### config.mk
export PLATFORM = ihp-sg13g2
export DESIGN_NAME = usb_xact_ctrl
export DESIGN_NICKNAME = d
export VERILOG_FILES = /design/src/rtl/usb_xact_pkg.sv /design/src/rtl/usb_xact_ctrl_timer.sv /design/src/rtl/usb_xact_ctrl.sv
export SDC_FILE = /design/constraint.sdc
export NUM_CORES = 1
export LEC_CHECK = 0
export BUFFER_PORTS_ARGS = -buffer_cell sg13g2_buf_2
export CAP_MARGIN = 10
export CORE_ASPECT_RATIO = 0.9
export CORE_UTILIZATION = 60
export CTS_CLUSTER_DIAMETER = 200
export CTS_CLUSTER_SIZE = 4
export DETAILED_ROUTE_END_ITERATION = 10
export PLACE_DENSITY = 0.83
export SYNTH_ARGS = -nofsm -noshare
export SYNTH_HDL_FRONTEND = slang
export SYNTH_HIERARCHICAL = 1
export SYNTH_SLANG_ARGS = --single-unit
### constraint.sdc
create_clock -name clk -period 2.43 [get_ports clk]
set_input_delay 0.3645 -clock clk [delete_from_list [all_inputs] [get_ports clk]]
set_output_delay 0.3645 -clock clk [all_outputs]
set_load 0.03 [all_outputs]
### src/rtl/usb_xact_pkg.sv
// Shared encodings and state type for the USB device transaction sequencer.
package usb_xact_pkg;

  localparam int TIMEOUT_CYCLES_DEF = 1024;
  localparam int MAX_PKT_BYTES_DEF  = 64;

  typedef enum logic [3:0] {
    RX_NONE = 4'd0,
    RX_OUT  = 4'd1,
    RX_IN   = 4'd2,
    RX_DATA = 4'd3,
    RX_ACK  = 4'd4,
    RX_NAK  = 4'd5
  } rx_pkt_e;

  typedef enum logic [3:0] {
    TX_NONE = 4'd0,
    TX_DATA = 4'd1,
    TX_ACK  = 4'd2,
    TX_NAK  = 4'd3
  } tx_pkt_e;

  typedef enum logic [2:0] {
    IDLE          = 3'd0,
    WAIT_OUT_DATA = 3'd1,
    SEND          = 3'd2,
    WAIT_TX_START = 3'd3,
    WAIT_TX_END   = 3'd4,
    WAIT_HOST_ACK = 3'd5
  } xact_state_e;

  // States bounded by the timeout: waiting on the host or on usb_tx to start.
  function automatic logic is_timed_state(input xact_state_e s);
    case (s)
      WAIT_OUT_DATA: is_timed_state = 1'b1;
      WAIT_TX_START: is_timed_state = 1'b1;
      WAIT_HOST_ACK: is_timed_state = 1'b1;
      default:       is_timed_state = 1'b0;
    endcase
  endfunction

endpackage

### src/rtl/usb_xact_ctrl_timer.sv
// Timeout counter: cleared on state entry, counts while enabled, flags terminal count.
module xact_timer #(
  parameter int TIMEOUT_CYCLES = 1024
) (
  input  logic clk,
  input  logic n_rst,
  input  logic i_clear,
  input  logic i_en,
  output logic o_tc
);

  localparam int CW = (TIMEOUT_CYCLES > 1) ? $clog2(TIMEOUT_CYCLES) : 1;
  localparam logic [CW-1:0] TC_VAL = CW'(TIMEOUT_CYCLES - 1);

  logic [CW-1:0] r_count;

  // Cycle counter with synchronous clear taking priority over enable.
  always_ff @(posedge clk or negedge n_rst) begin
    if (!n_rst) begin
      r_count <= '0;
    end else if (i_clear) begin
      r_count <= '0;
    end else if (i_en) begin
      r_count <= r_count + CW'(1);
    end else begin
      r_count <= r_count;
    end
  end

  // A stale count from the previous state must not fire on the entry cycle.
  assign o_tc = i_en & ~i_clear & (r_count == TC_VAL);

endmodule

### src/rtl/usb_xact_ctrl.sv
// Device-side USB transaction sequencer: token decode, handshake/data requests, status pulses.
module usb_xact_ctrl
  import usb_xact_pkg::*;
#(
  parameter int TIMEOUT_CYCLES = TIMEOUT_CYCLES_DEF,
  parameter int MAX_PKT_BYTES  = MAX_PKT_BYTES_DEF
) (
  input  logic       clk,
  input  logic       n_rst,
  input  logic [3:0] rx_packet,
  input  logic       rx_data_ready,
  input  logic       rx_error,
  input  logic       tx_trans_active,
  input  logic       tx_error,
  input  logic [6:0] buffer_occupancy,
  input  logic       rx_arm,
  input  logic       tx_arm,
  input  logic       abort,
  output logic [3:0] tx_packet,
  output logic       clear,
  output logic       rx_done,
  output logic       tx_done,
  output logic       xact_err,
  output logic       busy
);

  xact_state_e r_state, r_prev_state;
  tx_pkt_e     r_code, r_tx_packet;
  logic        r_rx_armed, r_tx_armed;
  logic        r_clear, r_rx_done, r_tx_done, r_xact_err;
  logic        w_tmr_clr, w_tmr_en, w_tmr_tc, w_size_ok;

  assign w_tmr_clr = (r_state != r_prev_state);
  assign w_tmr_en  = is_timed_state(r_state);
  assign w_size_ok = (buffer_occupancy <= 7'(MAX_PKT_BYTES));

  xact_timer #(.TIMEOUT_CYCLES(TIMEOUT_CYCLES)) u_timer (
    .clk     (clk),
    .n_rst   (n_rst),
    .i_clear (w_tmr_clr),
    .i_en    (w_tmr_en),
    .o_tc    (w_tmr_tc)
  );

  // Transaction FSM with registered pulse outputs and arm-flag bookkeeping.
  always_ff @(posedge clk or negedge n_rst) begin
    if (!n_rst) begin
      r_state      <= IDLE;
      r_prev_state <= IDLE;
      r_code       <= TX_NONE;
      r_tx_packet  <= TX_NONE;
      r_rx_armed   <= 1'b0;
      r_tx_armed   <= 1'b0;
      r_clear      <= 1'b0;
      r_rx_done    <= 1'b0;
      r_tx_done    <= 1'b0;
      r_xact_err   <= 1'b0;
    end else begin
      r_prev_state <= r_state;
      r_tx_packet  <= TX_NONE;
      r_clear      <= 1'b0;
      r_rx_done    <= 1'b0;
      r_tx_done    <= 1'b0;
      r_xact_err   <= 1'b0;
      if (abort) begin
        r_state <= IDLE;
        r_clear <= 1'b1;
      end else begin
        case (r_state)
          IDLE: begin
            if (rx_data_ready && (rx_packet == RX_OUT)) begin
              r_state <= WAIT_OUT_DATA;
            end else if (rx_data_ready && (rx_packet == RX_IN)) begin
              r_state     <= SEND;
              r_code      <= r_tx_armed ? TX_DATA : TX_NAK;
              r_tx_packet <= r_tx_armed ? TX_DATA : TX_NAK;
            end
          end
          WAIT_OUT_DATA: begin
            if (rx_data_ready) begin
              if (rx_error) begin
                r_state    <= IDLE;
                r_clear    <= 1'b1;
                r_xact_err <= 1'b1;
              end else if (rx_packet != RX_DATA) begin
                r_state    <= IDLE;
                r_xact_err <= 1'b1;
              end else if (r_rx_armed && w_size_ok) begin
                r_state     <= SEND;
                r_code      <= TX_ACK;
                r_tx_packet <= TX_ACK;
                r_rx_done   <= 1'b1;
                r_rx_armed  <= 1'b0;
              end else if (!r_rx_armed) begin
                r_state     <= SEND;
                r_code      <= TX_NAK;
                r_tx_packet <= TX_NAK;
                r_clear     <= 1'b1;
              end else begin
                r_state    <= IDLE;
                r_clear    <= 1'b1;
                r_xact_err <= 1'b1;
              end
            end else if (w_tmr_tc) begin
              r_state    <= IDLE;
              r_xact_err <= 1'b1;
            end
          end
          SEND: r_state <= WAIT_TX_START;
          WAIT_TX_START: begin
            if (tx_trans_active) begin
              r_state <= WAIT_TX_END;
            end else if (w_tmr_tc) begin
              r_state    <= IDLE;
              r_xact_err <= 1'b1;
            end
          end
          WAIT_TX_END: begin
            if (tx_error) begin
              r_state    <= IDLE;
              r_clear    <= 1'b1;
              r_xact_err <= 1'b1;
            end else if (!tx_trans_active) begin
              r_state <= (r_code == TX_DATA) ? WAIT_HOST_ACK : IDLE;
            end
          end
          WAIT_HOST_ACK: begin
            // A failed handshake keeps tx_armed so the host retry resends the same payload.
            if (rx_data_ready && !rx_error && (rx_packet == RX_ACK)) begin
              r_state    <= IDLE;
              r_tx_done  <= 1'b1;
              r_tx_armed <= 1'b0;
            end else if (rx_data_ready || w_tmr_tc) begin
              r_state    <= IDLE;
              r_xact_err <= 1'b1;
            end
          end
          default: r_state <= IDLE;
        endcase
      end
      // Later assignments override the auto-clear above: abort beats arm, arm beats auto-clear.
      if (abort) begin
        r_rx_armed <= 1'b0;
        r_tx_armed <= 1'b0;
      end else begin
        if (rx_arm) r_rx_armed <= 1'b1;
        if (tx_arm) r_tx_armed <= 1'b1;
      end
    end
  end

  assign tx_packet = r_tx_packet;
  assign clear     = r_clear;
  assign rx_done   = r_rx_done;
  assign tx_done   = r_tx_done;
  assign xact_err  = r_xact_err;
  assign busy      = (r_state != IDLE);

endmodule

==> results.md, run 1 <==
- Antenna violations before repair: 0
- Setup Crit Path Kind: flip-flop to flip-flop
- Routability congestion estimate: 0.512
- Final total power: 0.839 mW
- Die Height: ~99 um
- FF+latch area: 0.00127 mm^2
- HPWL after DPL: between 4000 and 5000 um
- Initial Utilization: 0.637
- Clk sinks: 26
- Ys Warns: 4
- Post-Synthesis Cells: approximately 170
- Multi-input logic area: approximately 0.0013 mm^2
- Fillers: roughly 220
- Max cap viols: 0
- Fmax: between 600 and 700 MHz
- Hold Path Depth: 0
- Final period util: 0.666
- Maximum vdd ir drop: 0.00352 V
- Max_slew headroom: 0.867
- Overflow after GRT: 0
- ANT nets after route: 0
- Maximum fanout along the worst path: 5
- Worst-skew pair later-pin latency: around 0.2 ns
- Reg2reg end: r_state[1]
- Status: completed
- Hold Path Class: flip-flop to flip-flop
- Aggregate routed wire length: roughly 5000 um
- Max Buffers Root-to-Sink: 2
- Post-cts resize count: 0
- R2r setup slk: roughly 0.8 ns
- Leakage power: approximately 89 nW
- R2R depth: 10
- I/O Buffers: 26
- Final setup violation count: 0
- Worst Tran Pin Value: roughly 0.33 ns
- Yosys reg bits: 26
- Clock skew: about 0.0063 ns
- Number of H-tree branching levels: 2
- Crit path arrival time: 1.69 ns
- Synth cell types: 33
- Fin. Hold Viols: 0
- Synth Area per Inst: roughly 16 um^2
- Worst Path Required: between 2 and 3 ns
- WL per Instance: around 25 um
- Die ar.: approximately 0.010 mm^2
- FP Rows: 16
- TritonCTS clock tree: done
- Setup_tns: 0 ns
- Crit. Startpoint: r_state[0]
- Max-fanout violation count: 0
- CTS Buf Count: 5
- Vias in the first global route: between 1,000 and 1,500
- CTS Root Cell: buf_4
- Critical Path End: r_state[1]
- RSZ-0062 raised after global routing: false
- Cell Area, Synth: 0.00270 mm^2
- Layout Nets: between 200 and 250
- I/O pin total: 29
- R2r startpoint: r_state[0]
- Hold_buf cts: 0
- Die width: about 110 um
- Area of the core: 0.00424 mm^2
- Initial DRC count: ~130
- Worst-path clk slew: approximately 0.05 ns
- Via count: between 1,000 and 1,500
- Tapcells: 0
- Crit path time final: approximately 1.6 ns
- Drt drc: 0
- Fraction of layout cells with a size suffix above 1: 0.192
- Worst Setup Start Kind: flip-flop
- First-pass DRT Iterations: 4
- Diodes inserted: 0
- First-pass GRT wire length: between 8000 and 9000 um
- Final Max Tran Viols: 0
- Tot GR Track Use: 0.0714
- Register area share after synthesis: 0.471
- Synthesis-to-finish area growth: 10.5%
- Crit end category: flip-flop
- Setup Fix Bufs, Post-CTS: 0
- Power per cell area: 281 mW/mm^2
- Layout Utilization: 0.704
- Pin count of the biggest net entering global routing: 9
- Via/cell ratio: approximately 6.3
[power by group]
part           internal, mW  switching [mW]
combinational        0.0270          0.0411
sequential            0.597         0.00726
clock                0.0785          0.0880
total                 0.702           0.136
[layout by cell type (no fill, tap or decap), drive strengths merged, types with 6 or more instances in the layout]
| cell type | instances |
|---|---|
| inv | 11 |
| nor2b | 7 |
| a21oi | 14 |
| and2 | 6 |
| buf | 40 |
| nand2 | 10 |
| nor2 | 20 |
| nand3 | 7 |
| o21ai | 8 |
| nor3 | 8 |
| dfrbpq | 26 |
| nand4 | 6 |
[registers in the layout, indices dropped and copies added (netlist names), 2 cells and up]
| register | cells |
|---|---|
| u_timer/r_count | 10 |
| r_prev_state | 3 |
| r_state | 3 |
| r_code | 2 |
| tx_packet | 2 |
[area by class of cell]
cell class              instances  share of cell area
clock buffers                   5              0.0243
clock inverters                 2             0.00365
inverters                       9              0.0164
multi-input cells             124               0.423
flip-flops and latches         26               0.427
tie cells                       2             0.00486
repair buffers                 35               0.101
[critical path: stages, from the launching register on]
cell and delay [ns]:
dfrbpq_1 0.18, inv_1 0.08, a21oi_1 0.20, nand4_1 0.32, nor3_2 0.16, and3_1 0.19
o21ai_1 0.09, nand2_1 0.06, o21ai_1 0.05, a21oi_1 0.11, nor3_2 0.05
[per-layer routing]
| layer | track usage | wire length [um] | part of all wire | vias up |
|---|---|---|---|---|
| Metal1 | - | - | - | 672 |
| Metal2 | 0.167 | 2400 | 0.48 | 560 |
| Metal5 | 0 | 3 | 0.00060 | - |
| Metal4 | 0.00759 | 246 | 0.049 | 2 |
| Metal3 | 0.118 | 2330 | 0.47 | 47 |
[cells by family (layout without fill, tap and decap cells)]
family | count (synthesis) | after routing | share of synthesized area
compound gates | 29 | 29 | 0.107
xor+xnor | 7 | 7 | 0.0376
buf+inv | 17 | 51 | 0.0584
flops | 26 | 26 | 0.471
mux | 4 | 4 | 0.0269
other cells | 1 | 2 | 0.00269
simple gates | 84 | 84 | 0.296
[through the flow]
stage          instances  area [um^2]  setup WS (ns)  hold slack [ns]
2_1_floorplan        169         2710          0.975            0.211
3_3_place_gp         196         2900          0.938            0.257
3_5_place_dp         196         2900          0.860            0.264
4_1_cts              203         2980          0.831            0.277
5_1_grt              203         2980          0.698            0.284
6_report             203         2980          0.812            0.278
[synth_stat cells (all sizes together)]
| cell type | count | area share |
|---|---|---|
| a21o | 3 | 0.014 |
| a21oi | 14 | 0.049 |
| a221oi | 1 | 0.0054 |
| a22oi | 3 | 0.012 |
| and2 | 6 | 0.020 |
| and3 | 2 | 0.0094 |
| and4 | 3 | 0.017 |
| buf | 8 | 0.040 |
| dfrbpq | 26 | 0.47 |
| inv | 9 | 0.018 |
| mux2 | 4 | 0.027 |
| nand2 | 10 | 0.027 |
| nand2b | 2 | 0.0067 |
| nand3 | 7 | 0.024 |
| nand3b | 4 | 0.019 |
| nand4 | 6 | 0.024 |
| nor2 | 20 | 0.055 |
| nor2b | 7 | 0.026 |
| nor3 | 8 | 0.032 |
| nor4 | 5 | 0.020 |
| o21ai | 8 | 0.027 |
| or2 | 3 | 0.010 |
| or3 | 1 | 0.0047 |
| tielo | 1 | 0.0027 |
| xnor2 | 5 | 0.027 |
| xor2 | 2 | 0.011 |
[how the worst min path moves through the flow]
stage                          start         endpoint
after floorplan           r_state[1]  r_prev_state[1]
after global placement    r_state[1]  r_prev_state[1]
after detailed placement  r_state[1]  r_prev_state[1]
after CTS                 r_state[1]  r_prev_state[1]
after global routing           abort       r_state[2]
final                     r_state[1]  r_prev_state[1]
Note: power is estimated with default switching activity, not from simulation.
==> run 2, diff against run 1 <==
- CORE_UTILIZATION: 60 -> 50
- PLACE_DENSITY: 0.83 -> 0.74
- clock period: 2.43 -> 1.4 ns (I/O delays scaled with it)
==> run 2 against run 1 <==
Against the previous run:
- maximum frequency is 21% higher
- non-clock buffer count is 10 higher
- die area is 13% higher
- clock power is 73% higher
- wire length is 2.3% higher
- via count is 3.7% higher
- hold slack worse by 0.12 ns
- final area is 2.7% higher
- global-route usage is 0.87 points lower
- critical path type unchanged
- critical endpoint is now u_timer/r_count[9]
==> results.md, run 2 (synthesis gave the netlist of run 1 again) <==
- Status: completed
- Crit path arrival time: 1.42 ns (-0.27 ns)
- ANT nets after route: 0 (unchanged)
- First-pass DRT Iterations: 4 (unchanged)
- Antenna violations before repair: 0 (unchanged)
- Worst Path Required: 1.48 ns (-1.03 ns)
- I/O Buffers: 26 (unchanged)
- I/O pin total: 29 (unchanged)
- Final period util: 0.956 (+0.290)
- Fmax: 747 MHz (+21%)
- Maximum fanout along the worst path: 4 (-1)
- Synthesis-to-finish area growth: 13.4%
- CTS Buf Count: 5 (unchanged)
- Fillers: 295 (+35%)
- Die Height: 105 um (+6.2%)
- Hold slack: 0.153 ns (-0.125 ns)
- Crit path time final: 1.34 ns (-0.280 ns)
- Final WS setup: 0.0620 ns (-0.750 ns)
- Final setup violation count: 0 (unchanged)
- Worst-skew pair later-pin latency: 0.19 ns (about the same)
- Max-fanout violation count: 0 (unchanged)
- Max Buffers Root-to-Sink: 2 (unchanged)
- Max cap viols: 0 (unchanged)
- Max reg flops: 10 (unchanged)
- Setup Crit Path Kind: flip-flop to flip-flop
- Max_slew headroom: 0.874 (+0.00666)
- Worst slack, placed: 0.0585 ns (-0.802 ns)
- Via/cell ratio: 6.23 (-1.2%)
- TritonCTS clock tree: done
- Top reg by flops: u_timer/r_count
- Number of H-tree branching levels: 2 (unchanged)
- Worst Tran Pin Value: 0.316 ns (-0.0167 ns)
- Routability congestion estimate: 0.526 (+2.8%)
- Area of the core: 0.00523 mm^2 (+23%)
- Worst-path clk slew: 0.05 ns (about the same)
- First-pass GRT wire length: 8150 um (+0.89%)
- Fin. Hold Viols: 0 (unchanged)
- WL per Instance: 23.9 um (-2.5%)
- Leakage power: 146 nW (+63%)
- Most common cell after layout, fill and taps aside: buf_2
- Tot GR Track Use: 0.0627 (-0.00866)
- Tapcells: 0 (unchanged)
- RSZ-0062 raised after global routing: true
- Final Max Tran Viols: 0 (unchanged)
- Clock skew: 0.00414 ns (-0.00218 ns)
- HPWL after DPL: 4150 um (+2.7%)
- Aggregate routed wire length: 5100 um (+2.3%)
- Overflow after GRT: 0 (unchanged)
- FP Rows: 18 (+2)
- Most frequent cells in the layout: buf_2, dfrbpq_1, nor2_1
- Final total power: 1.46 mW (+74%)
- Crit end category: flip-flop
- Initial Utilization: 0.517 (-0.120)
- Via count: 1,328 (+3.7%)
- Worst Setup Start Kind: flip-flop
- Clk sinks: 26 (unchanged)
- Die ar.: 0.0118 mm^2 (+13%)
- Largest registers: u_timer/r_count x10, r_prev_state x3, r_state x3
- Initial DRC count: 107 (-15%)
- Hold Path Class: input port to flip-flop
- Power per cell area: 476 mW/mm^2 (+69%)
- Drt drc: 0 (unchanged)
- Pin count of the biggest net entering global routing: 9 (unchanged)
- Maximum vdd ir drop: 0.00284 V (-19%)
- Die width: 112 um (+6.4%)
- Layout Nets: 233 (+4.5%)
- Fraction of layout cells with a size suffix above 1: 0.197 (+0.00506)
- Vias in the first global route: 1,373 (+6.3%)
- Diodes inserted: 0 (unchanged)
- Setup_tns: 0 ns (unchanged)
- CTS Root Cell: buf_4
-- run 2: cell types whose count changed in the layout (fill, tap and decap cells not counted) --
cell	change
a21oi_2	+1
a21oi_1	-1
buf_2	+1
buf_1	+9
and3_2	+1
and3_1	-1
-- run 2: layer usage --
layer,GRT usage,wire [um],vias to the layer above
Metal5,0,0,-
Metal4,0,160,0
Metal3,0.0954,2190,29
Metal2,0.164,2750,606
Metal1,-,-,693
-- run 2: layout make-up --
cell class,count,area [um^2],area share
inverters,9,49.0,0.0160
clock inverters,2,10.9,0.00355
flip-flops and latches,26,1270,0.416
repair buffers,45,376,0.123
clock buffers,5,72.6,0.0237
multi-input cells,124,1270,0.414
tie cells,2,14.5,0.00474
-- run 2: path summary, 6_finish.rpt --
check | from | end | slack, ns | cells after the start
max | r_state[0] | u_timer/r_count[9] | 0.06 | 10
min in group asynchronous | n_rst | clear | 0.23 | 1
max reg2reg | r_state[0] | u_timer/r_count[9] | 0.06 | 10
min reg2reg | r_state[2] | r_prev_state[2] | 0.26 | 0
max in group asynchronous | n_rst | u_timer/r_count[0] | 0.87 | 2
min | abort | r_rx_armed | 0.15 | 2
-- run 2: stage by stage --
stage	cells	utilization	instance area [um^2]
after detailed placement	200	0.562	2940
after CTS	207	0.578	3020
after global placement	200	0.562	2940
after global routing	213	0.586	3060
final	213	0.586	3060
after floorplan	169	-	2710
-- run 2: timing repair --
item,CTS,global route
setup buffers,0,6
hold endpoints to repair,0,0
setup endpoints to repair,0,3
resized for setup,0,2
hold buffers,0,0
-- run 2: power by group --
| group | internal [mW] | total, mW | switching, mW |
|---|---|---|---|
| clock network | 0.136 | 0.289 | 0.152 |
| registers | 1.04 | 1.05 | 0.0151 |
| logic | 0.0475 | 0.118 | 0.0702 |
| total | 1.22 | 1.46 | 0.238 |
-- run 2: critical path, stage by stage, from the launching register on --
cell and delay [ns]:
dfrbpq_1 0.19, inv_1 0.09, a21oi_2 0.10, nand4_1 0.15, buf_1 0.11, buf_1 0.06
buf_1 0.06, buf_1 0.06, buf_1 0.09, nor3_1 0.13, mux2_1 0.18
==> run 3, diff against run 2 <==
- ABC_AREA: default -> 1
- CORE_UTILIZATION: 50 -> 55
- PLACE_DENSITY: 0.74 -> 0.77
- clock period: 1.4 -> 1.3 ns (I/O delays scaled with it)
==> run 3 against run 2 <==
Against the previous run:
- critical path depth increased by 3
- largest power group unchanged
- final cell count grew 6.1%
- first-iteration DRC count fell by 41%
- critical path type unchanged
- wire length shrank 13%
- utilization is 11 points higher
- highest routed layer unchanged
- sequential power grew 8%
- final area decreased by 1.4%
- non-clock buffer count down 5
- setup slack got worse by 0.055 ns
==> results.md, run 3 <==
- Critical path depth: 13 (+3)
- Worst-skew pair later-pin latency: 0.20 ns (about the same)
- Max cap viols: 0 (unchanged)
- Synth Area per Inst: 14.3 um^2 (-11%)
- Crit-path cells: nand2_2 > nor2b_2 > nand3_1 > nor3_2 > inv_1 > nor4_2 > inv_1 > nand3_1 > a21oi_2 > a21oi_1 > nand3_1 > a21oi_1 > nor2_1
- Die Height: 100 um (-4.1%)
- Status: completed
- Fmax: 773 MHz (+3.4%)
- Hold slack: 0.155 ns (+0.00137 ns)
- Crit end category: flip-flop
- FP Rows: 16 (-2)
- Fraction of layout cells with a size suffix above 1: 0.248 (+0.0506)
- Worst Tran Pin Value: 0.222 ns (-0.0948 ns)
- Most frequent cell after synthesis: nor2_1
- Worst Setup Start Kind: flip-flop
- HPWL after DPL: 3630 um (-12%)
- Leakage power: 101 nW (-31%)
- Number of H-tree branching levels: 2 (unchanged)
- Final period util: 0.995 (+0.0392)
- Maximum vdd ir drop: 0.00371 V (+31%)
- Crit. Startpoint: u_timer/r_count[1]
- Pin count of the biggest net entering global routing: 9 (unchanged)
- Overflow after GRT: 0 (unchanged)
- Cell Area, Synth: 0.00262 mm^2 (-3.2%)
- Antenna violations before repair: 0 (unchanged)
- Clk sinks: 26 (unchanged)
- Via count: 1,261 (-5.0%)
- Post-Synthesis Cells: 183 (+8.9%)
- Dpl cell area: 0.00291 mm^2 (-0.99%)
- Final Max Tran Viols: 0 (unchanged)
- Synth area leader: dfrbpq_1
- RSZ-0062 raised after global routing: true
- Final setup violation count: 0 (unchanged)
- Max_slew headroom: 0.912 (+0.0378)
- Routability congestion estimate: 0.474 (-10%)
- DR WL Metal4: 51 um (-68%)
- I/O Buffers: 26 (unchanged)
- Initial DRC count: 63 (-41%)
- Synthesis-to-finish area growth: 15.5%
- CTS Root Cell: buf_4
- Max reg flops: 10 (unchanged)
- Fin area: 0.00302 mm^2 (-1.4%)
- TritonCTS clock tree: done
- Drt drc: 0 (unchanged)
- Tapcells: 0 (unchanged)
- Hold Path Class: input port to flip-flop
- Placed insts: 217 (+8.5%)
- WL per Instance: 19.7 um (-18%)
- Max-fanout violation count: 0 (unchanged)
- R2r setup slk: 0.007 ns (-0.06 ns)
- R2R depth: 13 (+3)
- R2r startpoint: u_timer/r_count[1]
- I/O pin total: 29 (unchanged)
- Synth top cells by count: nor2_1, dfrbpq_1, inv_1
- Synth cell types: 25 (-24%)
- Hold_buf cts: 0 (unchanged)
- Reg2reg end: r_state[0]
- Critical Path Most Common Cell: nand3_1
- Largest registers: u_timer/r_count x10, r_prev_state x3, r_state x3
- Maximum fanout along the worst path: 2 (-2)
- Setup Crit Path Kind: flip-flop to flip-flop
- Register area share after synthesis: 0.487 (+0.0153)
- Worst Path Required: 1.39 ns (-0.09 ns)
- Setup_tns: 0 ns (unchanged)
- Share of the synthesized area in the top cell type: 0.487 (+0.0153)
- Most frequent cells in the layout: nor2_1, buf_2, inv_1
- CP max-delay cell: dfrbpq_2
- Clock skew: 0.00622 ns (+0.00208 ns)
- Via/cell ratio: 5.58 (-11%)
- Power per cell area: 515 mW/mm^2 (+8.3%)
- Max Buffers Root-to-Sink: 2 (unchanged)
- Layout Nets: 246 (+5.6%)
- First-pass GRT wire length: 7420 um (-9.0%)
- WL Metal3: 1960 um (-11%)
- Die width: 108 um (-4.3%)
- Worst-path clk slew: 0.05 ns (about the same)
- Vias in the first global route: 1,282 (-6.6%)
- Crit path arrival time: 1.38 ns (-0.04 ns)
- Max stage delay on crit path: 0.20 ns (about the same)
- Crit path time final: 1.29 ns (-0.0446 ns)
- Top reg by flops: u_timer/r_count
- WL Metal2: 2450 um (-11%)
- Aggregate routed wire length: 4460 um (-13%)
- Ys Warns: 4 (unchanged)
- Fin. Hold Viols: 0 (unchanged)
- Critical Path End: r_state[0]
- Diodes inserted: 0 (unchanged)
- Top layer in use: Metal4
- Synth Flop Type: dfrbpq_1
- Most common cell after layout, fill and taps aside: nor2_1
- Initial Utilization: 0.601 (+0.0838)
- Tot GR Track Use: 0.0636 (+0.000838)
- Synth top area cells: dfrbpq_1, nor2_1, nand2_1
- Worst min-delay path startpoint: abort
- ANT nets after route: 0 (unchanged)
- CTS Buf Count: 5 (unchanged)
- Area of the core: 0.00435 mm^2 (-17%)
- First-pass DRT Iterations: 4 (unchanged)
- Worst Path Buf+Inv: 2 (-4)
- Delay-heaviest family, CP: simple AND/OR/NAND/NOR gates
- Die ar.: 0.0108 mm^2 (-8.2%)
- Yosys reg bits: 26 (unchanged)
- Non-Filler Instances: 226 (+6.1%)
run 3: cell types whose count changed after synthesis, sizes merged, moves of 4 or more:
cell	previous run	this run
inv	9	26
mux2	4	0
nand2	10	24
nand3	7	13
nand4	6	1
nor2	20	31
nor3	8	17
run 3: what timing repair did:
item / in CTS / in global routing
endpoints found under the hold margin: 0 / 0
setup endpoints to repair: 0 / 4
setup buffers: 0 / 2
gates resized for setup: 0 / 7
run 3: through the flow:
| step | worst slack [ns] | power, mW | utilization |
|---|---|---|---|
| after floorplan | 0.00443 | 1.21 | - |
| after global placement | 0.0512 | 1.25 | 0.668 |
| after detailed placement | 0.0179 | 1.25 | 0.668 |
| after CTS | 0.00135 | 1.56 | 0.687 |
| after global routing | -0.0821 | 1.61 | 0.694 |
| final | 0.00660 | 1.56 | 0.694 |
run 3: worst min-delay path by stage:
stage / cells after the start / end / slack, ns
finish: 2 / r_state[0] / 0.15
global route: 2 / r_state[0] / 0.15
CTS: 2 / r_state[0] / 0.15
detailed placement: 0 / r_prev_state[2] / 0.24
global placement: 0 / r_prev_state[2] / 0.24
floorplan: 0 / r_prev_state[1] / 0.23
run 3: cell families (layout without fill, tap and decap cells):
family	after synthesis	after routing	synth area share
XOR/XNOR	3	3	0.0166
flip-flops	26	26	0.487
buffers and inverters	31	73	0.0770
AND/OR/NAND/NOR	101	101	0.344
other	1	2	0.00277
AO/OA/AOI/OAI	21	21	0.0728
run 3: report_power, final:
| group | internal [mW] | switching (mW) | total (mW) |
|---|---|---|---|
| Sequential | 1.12 | 0.0115 | 1.13 |
| Clock | 0.147 | 0.167 | 0.313 |
| Combinational | 0.0470 | 0.0676 | 0.115 |
run 3: final cells by class:
class,count,area [um^2]
timing repair buffer,40,339
multi-input combinational,125,1150
clock buffer,5,72.6
tie,2,14.5
inverter,26,149
fill,205,1330
sequential,26,1280
clock inverter,2,10.9
run 3: per-layer routing:
layer,vias up,global-route usage
Metal1,694,-
Metal2,549,0.161
Metal3,18,0.101
Metal4,0,0
Metal5,-,0
